### config.mk
export PLATFORM = asap7
export DESIGN_NAME = sqrt_mag_avg_flat
export DESIGN_NICKNAME = d
export VERILOG_FILES = /design/src/rtl/sqrt_mag_avg_if.sv /design/src/rtl/sqrt_mag_avg.sv /design/src/flat_wrapper.sv
export SDC_FILE = /design/constraint.sdc
export NUM_CORES = 1
export LEC_CHECK = 0
export ABC_CLOCK_PERIOD_IN_PS = 285
export CORE_UTILIZATION = 63
export CORNER = BC
export CTS_CLUSTER_SIZE = 16
export DETAILED_ROUTE_END_ITERATION = 16
export DONT_BUFFER_PORTS = 1
export GPL_ROUTABILITY_DRIVEN = 0
export PLACE_DENSITY = 0.85
export SYNTH_ARGS = -nofsm -noshare
export SYNTH_HDL_FRONTEND = slang
export SYNTH_SLANG_ARGS = --single-unit
### constraint.sdc
# times in ps, capacitances in fF
create_clock -name CLK -period 285 [get_ports CLK]
set_input_delay 14.25 -clock CLK [delete_from_list [all_inputs] [get_ports CLK]]
set_output_delay 14.25 -clock CLK [all_outputs]
set_load 5 [all_outputs]
### src/rtl/sqrt_mag_avg_if.sv
// rtl/sqrt_mag_avg_if.sv - sample pair valid/ready bus into the magnitude averager
interface sqrt_mag_avg_if #(
  parameter int MAX_SQRT_WIDTH = 13
) ();
  logic                      SMP_VALID;
  logic                      SMP_READY;
  logic [MAX_SQRT_WIDTH-1:0] SMP_X;
  logic [MAX_SQRT_WIDTH-1:0] SMP_Y;

  modport master (output SMP_VALID, SMP_X, SMP_Y, input SMP_READY);
  modport slave  (input SMP_VALID, SMP_X, SMP_Y, output SMP_READY);
endinterface

### src/rtl/sqrt_mag_avg.sv
// rtl/sqrt_mag_avg.sv - sequences sample pairs through the CORDIC sqrt stage and averages 2^AVG_LOG2 magnitudes
module sqrt_mag_avg #(
  parameter int MAX_SQRT_WIDTH = 13,
  parameter int AVG_LOG2       = 3,
  parameter int TIMEOUT_CYC    = 255
) (
  input  logic                      CLK,
  input  logic                      RST,
  input  logic                      START,
  sqrt_mag_avg_if.slave             smp,
  output logic                      CRD_EN,
  output logic [MAX_SQRT_WIDTH-1:0] CRD_X,
  output logic [MAX_SQRT_WIDTH-1:0] CRD_Y,
  input  logic [MAX_SQRT_WIDTH-1:0] CRD_FOUT,
  input  logic [MAX_SQRT_WIDTH-1:0] CRD_POUT,
  input  logic                      CRD_DONE,
  output logic [MAX_SQRT_WIDTH-1:0] MAG_AVG,
  output logic [MAX_SQRT_WIDTH-1:0] PHASE_LAST,
  output logic                      RESULT_VALID,
  output logic                      BUSY,
  output logic                      ERR_TIMEOUT
);
  localparam int                  ACC_W    = MAX_SQRT_WIDTH + AVG_LOG2;
  localparam logic [7:0]          TMO_LAST = 8'(TIMEOUT_CYC - 1);
  localparam logic [AVG_LOG2-1:0] CNT_LAST = '1;

  typedef enum logic [2:0] {IDLE, WAIT_SMP, RUN, ACC, FIN} state_t;

  state_t              state;
  state_t              state_nxt;
  logic [ACC_W-1:0]    acc;
  logic [AVG_LOG2-1:0] cnt;
  logic [7:0]          tmo;
  logic                run_start;
  logic                smp_take;
  logic                crd_hit;
  logic                tmo_hit;

  always_ff @(posedge CLK) begin
    if (RST) state <= IDLE;
    else     state <= state_nxt;
  end

  // Done wins over timeout when both land on the same cycle.
  always_comb begin
    state_nxt     = state;
    smp.SMP_READY = 1'b0;
    BUSY          = 1'b1;
    run_start     = 1'b0;
    smp_take      = 1'b0;
    crd_hit       = 1'b0;
    tmo_hit       = 1'b0;
    unique case (state)
      IDLE: begin
        BUSY = 1'b0;
        if (START) begin
          run_start = 1'b1;
          state_nxt = WAIT_SMP;
        end
      end
      WAIT_SMP: begin
        smp.SMP_READY = 1'b1;
        if (smp.SMP_VALID) begin
          smp_take  = 1'b1;
          state_nxt = RUN;
        end
      end
      RUN: begin
        if (CRD_DONE) begin
          crd_hit   = 1'b1;
          state_nxt = ACC;
        end else if (tmo == TMO_LAST) begin
          tmo_hit   = 1'b1;
          state_nxt = IDLE;
        end
      end
      ACC:     state_nxt = (cnt == CNT_LAST) ? FIN : WAIT_SMP;
      FIN:     state_nxt = IDLE;
      default: state_nxt = IDLE;
    endcase
  end

  always_ff @(posedge CLK) begin
    if (RST) begin
      acc          <= '0;
      cnt          <= '0;
      tmo          <= '0;
      CRD_EN       <= 1'b0;
      CRD_X        <= '0;
      CRD_Y        <= '0;
      MAG_AVG      <= '0;
      PHASE_LAST   <= '0;
      RESULT_VALID <= 1'b0;
      ERR_TIMEOUT  <= 1'b0;
    end else begin
      if (run_start) begin
        acc          <= '0;
        cnt          <= '0;
        tmo          <= '0;
        RESULT_VALID <= 1'b0;
        ERR_TIMEOUT  <= 1'b0;
      end
      if (smp_take) begin
        CRD_X  <= smp.SMP_X;
        CRD_Y  <= smp.SMP_Y;
        CRD_EN <= 1'b1;
        tmo    <= '0;
      end
      if (state == RUN) tmo <= tmo + 8'd1;
      // Dropping CRD_EN is what clears the CORDIC stage for the next operand.
      if (crd_hit) begin
        acc        <= acc + {{AVG_LOG2{1'b0}}, CRD_FOUT};
        PHASE_LAST <= CRD_POUT;
        CRD_EN     <= 1'b0;
      end
      if (tmo_hit) begin
        CRD_EN      <= 1'b0;
        ERR_TIMEOUT <= 1'b1;
      end
      if (state == ACC) cnt <= cnt + 1'b1;
      if (state == FIN) begin
        MAG_AVG      <= acc[ACC_W-1:AVG_LOG2];
        RESULT_VALID <= 1'b1;
      end
    end
  end
endmodule
### src/flat_wrapper.sv
// flat-port wrapper written by rule: the top's interface ports become plain ports
module sqrt_mag_avg_flat 
#(
  parameter int MAX_SQRT_WIDTH = 13,
  parameter int AVG_LOG2       = 3,
  parameter int TIMEOUT_CYC    = 255
)
  (CLK, RST, START, CRD_EN, CRD_X, CRD_Y, CRD_FOUT, CRD_POUT, CRD_DONE, MAG_AVG, PHASE_LAST, RESULT_VALID, BUSY, ERR_TIMEOUT, smp_SMP_VALID, smp_SMP_X, smp_SMP_Y, smp_SMP_READY);
  sqrt_mag_avg_if #(.MAX_SQRT_WIDTH(MAX_SQRT_WIDTH)) smp_i ();
  input  logic CLK;
  input  logic RST;
  input  logic START;
  output logic CRD_EN;
  output logic [MAX_SQRT_WIDTH-1:0] CRD_X;
  output logic [MAX_SQRT_WIDTH-1:0] CRD_Y;
  input  logic [MAX_SQRT_WIDTH-1:0] CRD_FOUT;
  input  logic [MAX_SQRT_WIDTH-1:0] CRD_POUT;
  input  logic CRD_DONE;
  output logic [MAX_SQRT_WIDTH-1:0] MAG_AVG;
  output logic [MAX_SQRT_WIDTH-1:0] PHASE_LAST;
  output logic RESULT_VALID;
  output logic BUSY;
  output logic ERR_TIMEOUT;
  input wire logic [$bits(smp_i.SMP_VALID)-1:0] smp_SMP_VALID;
  input wire logic [$bits(smp_i.SMP_X)-1:0] smp_SMP_X;
  input wire logic [$bits(smp_i.SMP_Y)-1:0] smp_SMP_Y;
  output wire logic [$bits(smp_i.SMP_READY)-1:0] smp_SMP_READY;
  assign smp_i.SMP_VALID = smp_SMP_VALID;
  assign smp_i.SMP_X = smp_SMP_X;
  assign smp_i.SMP_Y = smp_SMP_Y;
  assign smp_SMP_READY = smp_i.SMP_READY;
  sqrt_mag_avg #(.MAX_SQRT_WIDTH(MAX_SQRT_WIDTH), .AVG_LOG2(AVG_LOG2), .TIMEOUT_CYC(TIMEOUT_CYC)) u_core (.CLK(CLK), .RST(RST), .START(START), .smp(smp_i), .CRD_EN(CRD_EN), .CRD_X(CRD_X), .CRD_Y(CRD_Y), .CRD_FOUT(CRD_FOUT), .CRD_POUT(CRD_POUT), .CRD_DONE(CRD_DONE), .MAG_AVG(MAG_AVG), .PHASE_LAST(PHASE_LAST), .RESULT_VALID(RESULT_VALID), .BUSY(BUSY), .ERR_TIMEOUT(ERR_TIMEOUT));
endmodule
==> results.cfg, run 1 <==
[run_status]
outcome = finished, final reports clean

[synth]
synth_fa_ha_area_frac = 0.00865
synthTopCellsByArea = DFFHQNx1, OA211x2, AO21x1
syn_area_um2 = 69.1
synth_comb_area_leader = compound AO/OA/AOI/OAI gates
synth_simple_gate_area_frac = 0.189
synth-xor-area-share = 0.0397
yosysWarnings = 1
async_flop_share = 0
syn_nets = 624
synth-seq-cells = 85
synth-main-ff-cell = DFFHQNx1
ys_seq_area_frac = 0.359
ys_types = 40
synth_top_area_cell = DFFHQNx1
yosys.area.top_type_share = 0.359
synth-compound-area-share = 0.301
syn_avg_cell_area_um2 = 0.122
netlist_instances = 566

[route]
vias = 5779
wl_m2_um = 535
first_pass_iters = 4
avgRoutedWirePerCell_um = 2.12
dr_wl_m3_um = 798
vias_per_cell = 7.51
drt.antenna.violating_nets = 0
wl_mm = 1.63
drtIter0Drc = 175
wl_m4_um = 225
drc_errors = 0

[critical_path]
setup.worst_path.end_class = register
required_ps = 323
critPathArrivalTime_ps = 303
path_class = register to register
cp_max_fo = 3
start_kind = register

[sta]
finalHoldViolCount = 0
fmax_ghz = 3.78
worst_slack_ps = 20.4
report.final.slew_viol_count = 0
relSlewSlack = 0.573
tightestPinTransition_ps = 137
setup_viol = 0
rsz0062_at_grt = no
period_share = 0.929
fin_skew_ps = 4.73
whs_ps = 0.143
min_period_ps = 265
timing.setup.tns_ps = 0

[grt]
grt_pass1_vias = 5227
gr-total-overflow = 0
grt_use_total = 0.125
grt_max_degree = 40
grt_pass1_wl_mm = 2.52

[power_and_ir_drop]
p_per_area_nw_per_um2 = 20600
peakVddDrop_v = 0.0112
finalPower_mw = 1.68
p_leak_nw = 54.1

[cells_and_area]
nets = 747
nFillCells = 479
fin_cells = 770
utilization = 0.763
design_area_um2 = 81.6
layout_commonest_cell = BUFx2
layout_common_cells = BUFx2, INVx1, DFFHQNx1
syn_to_final_growth_pct = 18.1
n_antenna_cell = 0
drive_above_1_share = 0.437

[clocking]
clk-insertion-delay-late_ps = 49
clockBufferDepth = 2
cts_tree = done
htree_levels = 3
post_cts_resized = 0
cts_root_buf = BUFx2
cts_sinks = 85
cts_made_buffers = 9
cts.reportedPaths.clkPinSlew_ps = 31

[die]
die_area_um2 = 156
ios = 114
fp.coreArea_um2 = 107
die_height_um = 12.5
num_rows = 38
start_util = 0.646
die_w_um = 12.5

[job]
cap_violations = 0

[placed_design]
dpl.hpwl_mm = 1.00
dpl_worst_slack_ps = 26.9
dpl_cell_area_um2 = 69.3
dp_cells = 613
numPortBuffers = 0

[worst_hold_path]
hp-class = input pin to register
layer usage:
layer,share of wire,vias up,track usage
M1,-,2196,-
M2,0.33,3010,0.270
M3,0.49,497,0.257
M4,0.14,76,0.0414
M5,0.043,0,0.0411
M6,0,0,0
M7,0,-,0
worst max-delay path, stage by stage (launching register included):
cell	delay, ps
DFFHQNx1	48
INVx1	10
AND2x2	18
FAx1	21
INVx1	13
OA211x2	34
OA31x2	22
OR4x1	25
AND5x1	21
OR4x1	30
NAND3x1	10
final timing paths:
path | from | end | slack (ps) | cells past startpoint
setup / recovery | u_core.acc[0] | u_core.acc[12] | 20 | 10
setup reg to reg | u_core.acc[0] | u_core.acc[12] | 20 | 10
hold reg to reg | u_core.cnt[2] | u_core.cnt[2] | 50 | 2
hold / removal | RST | u_core.acc[8] | 0.1 | 2
Yosys cell counts (2+ instances only):
library cell  count
OA221x2           2
INVx1            96
OAI21x1           9
AND5x1            4
AO21x1           53
OA21x2           17
AO32x1            4
AND4x1            4
AND2x2           19
INVx2             4
NAND2x1          34
NAND3x1           2
MAJx2             3
OR3x1            22
AOI211x1          7
DFFHQNx1         85
BUFx2            34
AO221x1           3
AOI21x1           9
NOR2x1           15
OR4x1            12
XNOR2x2          15
AO22x1            5
OA211x2          66
OA22x2            3
OR2x2             4
NOR3x1            3
BUFx3             2
AND3x1           18
OR5x1             2
report_power, final:
| group | switching [mW] | internal [mW] |
|---|---|---|
| Combinational | 0.420 | 0.323 |
| Sequential | 0.0428 | 0.574 |
| Clock | 0.164 | 0.156 |
kinds of logic (layout without fill, tap and decap cells):
family | after synthesis | in the layout
fa+ha+maj | 4 | 4
buf+inv | 137 | 265
flops | 85 | 85
compound gates | 183 | 183
simple gates | 140 | 140
xor+xnor | 17 | 17
cell type report:
type                    count  area [um2]  area share
multi-input cells         344        37.1       0.455
well taps                  76        2.22      0.0272
repair buffers            148        10.9       0.134
flip-flops and latches     85        24.8       0.304
inverters                 101        4.52      0.0554
clock buffers              13        1.72      0.0211
clock inverters             3       0.248     0.00304
flip-flops by register name, indices dropped and copies added, names as in the netlist:
name / cells
u_core.acc: 16
u_core.CRD_X: 13
u_core.CRD_Y: 13
u_core.MAG_AVG: 13
u_core.PHASE_LAST: 13
u_core.tmo: 8
u_core.cnt: 3
u_core.state: 3
u_core.CRD_EN: 1
u_core.ERR_TIMEOUT: 1
u_core.RESULT_VALID: 1
repair_timing:
action                                 in CTS  in global routing
setup buffers                               0                  0
endpoints found under the hold margin      67                 13
hold buffers                              127                 14
setup endpoints to repair                   0                  0
(Power assumes the default switching activity.)
==> inputs of run 2 (changes only) <==
CORE_UTILIZATION = 45   (was 63)
PLACE_DENSITY = 0.66   (was 0.85)
==> run 2 against run 1 <==
Combinational power barely moved. Non-clock buffer count is 3 lower. Sequential share of layout area down 0.15 points. Clock skew is 1.8 ps lower. Critical path depth up 1. Largest power group unchanged.
==> results.cfg, run 2 (synthesis gave the netlist of run 1 again) <==
[run_status]
outcome = finished, final reports clean

[critical_path]
slowest_stage = DFFHQNx1
setup.worst_path.end_class = register
path_class = register to register
required_ps = 327
critPathArrivalTime_ps = 314
cpPeakStageDelay_ps = 46
rr_startpoint = u_core.acc[0]
reg2reg_depth = 11
start_kind = register
cp_max_fo = 4
worstPathCellList = INVx1 > AND2x2 > FAx1 > INVx1 > OA211x2 > OA31x2 > NOR2x1 > XNOR2x2 > OA211x2 > AOI211x1 > BUFx2
crit_path_start = u_core.acc[0]
cp.depth = 11
crit_buf_inv = 3
cpLargestDelayFamily = compound AO/OA/AOI/OAI gates

[clocking]
holdBufCountCts = 129
htree_levels = 3
cts_tree = done
post_cts_resized = 0
cts_root_buf = BUFx4
cts_made_buffers = 9
postCtsSetupBuffers = 0
cts_sinks = 85
clk-insertion-delay-late_ps = 48
cts.reportedPaths.clkPinSlew_ps = 21
clockBufferDepth = 2

[die]
ios = 114
die_area_um2 = 207
start_util = 0.460
die_height_um = 14.4
num_rows = 45
die_w_um = 14.4
fp.coreArea_um2 = 150

[grt]
grt_pass1_wl_mm = 2.54
grt_use_m4 = 0.0349
grt_util_m3 = 0.182
m2_usage = 0.208
grt-busiest-layer = M2
grt_max_degree = 42
grt_pass1_vias = 5159
gr-total-overflow = 0
grt_use_total = 0.0934

[sta]
fmax_ghz = 3.68
setup_viol = 0
relSlewSlack = 0.577
rsz0062_at_grt = no
timing.setup.tns_ps = 0
min_period_ps = 272
fin_skew_ps = 2.93
report.final.slew_viol_count = 0
whs_ps = 0.352
finalHoldViolCount = 0
period_share = 0.954
tightestPinTransition_ps = 135
worst_slack_ps = 13.1

[route]
wl_mm = 1.61
vias = 5572
drt.antenna.violating_nets = 0
avgRoutedWirePerCell_um = 2.06
first_pass_iters = 4
drc_errors = 0
drtIter0Drc = 195
vias_per_cell = 7.13

[placed_design]
dpl_cell_area_um2 = 69.8
dpl.hpwl_mm = 1.07
dpl_worst_slack_ps = 26.0
dp_cells = 627
numPortBuffers = 0

[worst_hold_path]
hp-class = input pin to register
holdPathStages = 5
hp-start = CRD_FOUT[9]

[cells_and_area]
top_register = u_core.acc
design_area_um2 = 82.0
utilization = 0.546
largest_register_ffs = 16
nets = 744
n_antenna_cell = 0
fin_cells = 781
layout_common_cells = BUFx2, INVx1, DFFHQNx1
layout_commonest_cell = BUFx2
nFillCells = 728
syn_to_final_growth_pct = 18.6
drive_above_1_share = 0.434

[job]
cap_violations = 0

[power_and_ir_drop]
p_leak_nw = 54.0
p_per_area_nw_per_um2 = 20400
finalPower_mw = 1.67
peakVddDrop_v = 0.00438
-- run 2: cell type report --
type	count	area (um2)	area share
Timing Repair Buffer	145	10.8	0.132
Sequential cell	85	24.8	0.302
Multi-Input combinational cell	344	37.1	0.453
Inverter	101	4.52	0.0551
Tap cell	90	2.62	0.0320
Clock buffer	11	1.43	0.0174
Clock inverter	5	0.685	0.00836
-- run 2: worst paths after layout --
| check | endpoint | slack [ps] |
|---|---|---|
| setup / recovery | u_core.acc[8] | 13 |
| hold / removal | u_core.acc[9] | 0.4 |
| setup reg to reg | u_core.acc[8] | 13 |
| hold reg to reg | u_core.ERR_TIMEOUT | 49 |
-- run 2: power breakdown --
group	switching (mW)	total, mW	internal (mW)
Combinational	0.416	0.741	0.325
Sequential	0.0410	0.614	0.573
Clock	0.174	0.314	0.140
Total	0.631	1.67	1.04
-- run 2: worst min-delay path, cell delays in order --
cell,delay [ps]
AO221x1,11
AOI211x1,7
AOI21x1,7
NAND2x1,6
AO221x1,16
-- run 2: per-layer routing --
layer	share of wire	wire length, um
M7	0	0
M4	0.11	175
M6	0	0
M3	0.47	754
M2	0.38	618
M5	0.040	65
==> inputs of run 3 (changes only) <==
PLACE_DENSITY = 0.63   (was 0.66)
SLEW_MARGIN = 20   (was default)
TNS_END_PERCENT = 50   (was default)
==> run 3 against run 2 <==
Clock skew up 0.73 ps. Sequential power about the same. Hold slack improved by 1.7 ps. Maximum frequency down 0.38%.
==> results.cfg, run 3 (synthesis gave the netlist of run 1 again) <==
[clocking]
clk-insertion-delay-late_ps = 49
post_cts_resized = 0
cts_tree = done
cts_sinks = 85
htree_levels = 3
cts.reportedPaths.clkPinSlew_ps = 21
cts_made_buffers = 9
clockBufferDepth = 2
cts_root_buf = BUFx4

[power_and_ir_drop]
p_leak_nw = 54.2
seqPwrFrac = 0.360
sw_frac_of_total = 0.362
pwr-share-clk = 0.205
power_frac_comb = 0.434
power.internal_mw = 1.09
p_per_area_nw_per_um2 = 20800
peakVddDrop_v = 0.00579
p_switching_uw = 617

[route]
vias = 5651
vias_per_cell = 7.24
avgRoutedWirePerCell_um = 2.09
first_pass_iters = 4
wl_m2_um = 631
drc_errors = 0
drt.antenna.violating_nets = 0
wl_mm = 1.63
wl_m4_um = 184
drtIter0Drc = 217
dr_wl_m3_um = 757

[die]
num_rows = 45
fp.coreArea_um2 = 150
die_w_um = 14.4
die_height_um = 14.4
start_util = 0.460
ios = 114
die_area_um2 = 207

[placed_design]
numPortBuffers = 0
dp_cells = 627
dpl_worst_slack_ps = 26.2
dpl.hpwl_mm = 1.04

[cells_and_area]
syn_to_final_growth_pct = 18.7
layout_common_cells = BUFx2, INVx1, DFFHQNx1
nets = 744
n_antenna_cell = 0
fin_cells = 781
layout_commonest_cell = BUFx2
largest_register_ffs = 16
top_register = u_core.acc
drive_above_1_share = 0.434

[sta]
fin_skew_ps = 3.67
timing.setup.tns_ps = 0
fmax_ghz = 3.66
tightestPinTransition_ps = 125
report.final.slew_viol_count = 0
worst_slack_ps = 12.1
whs_ps = 2.04
rsz0062_at_grt = no
finalHoldViolCount = 0
relSlewSlack = 0.608
setup_viol = 0
period_share = 0.958
min_period_ps = 273

[job]
cap_violations = 0

[critical_path]
cp_max_fo = 4
critPathArrivalTime_ps = 315
setup.worst_path.end_class = register
start_kind = register
worstPathCellList = INVx1 > AND2x2 > FAx1 > INVx1 > OA211x2 > OA31x2 > NOR2x1 > XNOR2x2 > OA211x2 > AOI211x1 > BUFx2
required_ps = 327
path_class = register to register
slowest_stage = DFFHQNx1
cpPeakStageDelay_ps = 46

[grt]
grt_pass1_wl_mm = 2.57
grt_use_total = 0.0952
grt_max_degree = 45
gr-total-overflow = 0
grt_pass1_vias = 5185

[worst_hold_path]
hp-class = input pin to register

[run_status]
outcome = finished, final reports clean
## run 3: critical path, delay by kind of cell, from the launching register on
kind                       cells  cell delay (ps)
and+or+nand+nor                2               38
buffers and inverters          3               40
DFF                            1               46
adders and majority gates      1               21
xor gates and xnor gates       1               30
AOI/OAI and AO/OA              4               89
## run 3: final cells by class
cell class,instances,area (um2)
timing repair buffer,145,10.7
multi-input combinational,344,37.1
clock buffer,15,2.13
sequential,85,24.8
inverter,101,4.52
clock inverter,1,0.0729
fill,740,68.2
tap,90,2.62
## run 3: worst paths after layout
check | startpoint | slack, ps | end | depth (start not counted)
worst max-delay path | u_core.acc[0] | 12 | u_core.acc[8] | 11
worst min-delay path | CRD_FOUT[1] | 2 | u_core.acc[1] | 4
worst max register to register | u_core.acc[0] | 12 | u_core.acc[8] | 11
worst min register to register | u_core.ERR_TIMEOUT | 49 | u_core.ERR_TIMEOUT | 2
## run 3: metal layers
| metal | up-vias | part of all wire | GRT usage |
|---|---|---|---|
| M1 | 2189 | - | - |
| M3 | 384 | 0.46 | 0.182 |
| M2 | 3024 | 0.39 | 0.219 |
| M4 | 54 | 0.11 | 0.0324 |
| M7 | - | 0 | 0 |
| M5 | 0 | 0.036 | 0.0318 |
| M6 | 0 | 0 | 0 |
## run 3: timing repair
action,CTS,global route
endpoints found under the hold margin,67,9
hold buffers,129,9
setup buffers,0,0
## run 3: through the flow
step / utilization / area (um2) / total power, mW
6_report: 0.546 / 82.0 / 1.71
5_1_grt: 0.546 / 82.0 / 1.75
4_1_cts: 0.541 / 81.4 / 1.70
3_5_place_dp: 0.464 / 69.8 / 1.27
3_3_place_gp: 0.464 / 69.8 / 1.27
2_1_floorplan: - / 69.1 / 1.23
## run 3: power groups by stage
stage          logic [mW]  clock network (mW)  registers (mW)
4_1_cts             0.729               0.354           0.614
3_5_place_dp        0.640                   0           0.632
6_report            0.740               0.350           0.615
2_1_floorplan       0.610                   0           0.625
3_3_place_gp        0.636                   0           0.632
5_1_grt             0.768               0.367           0.618
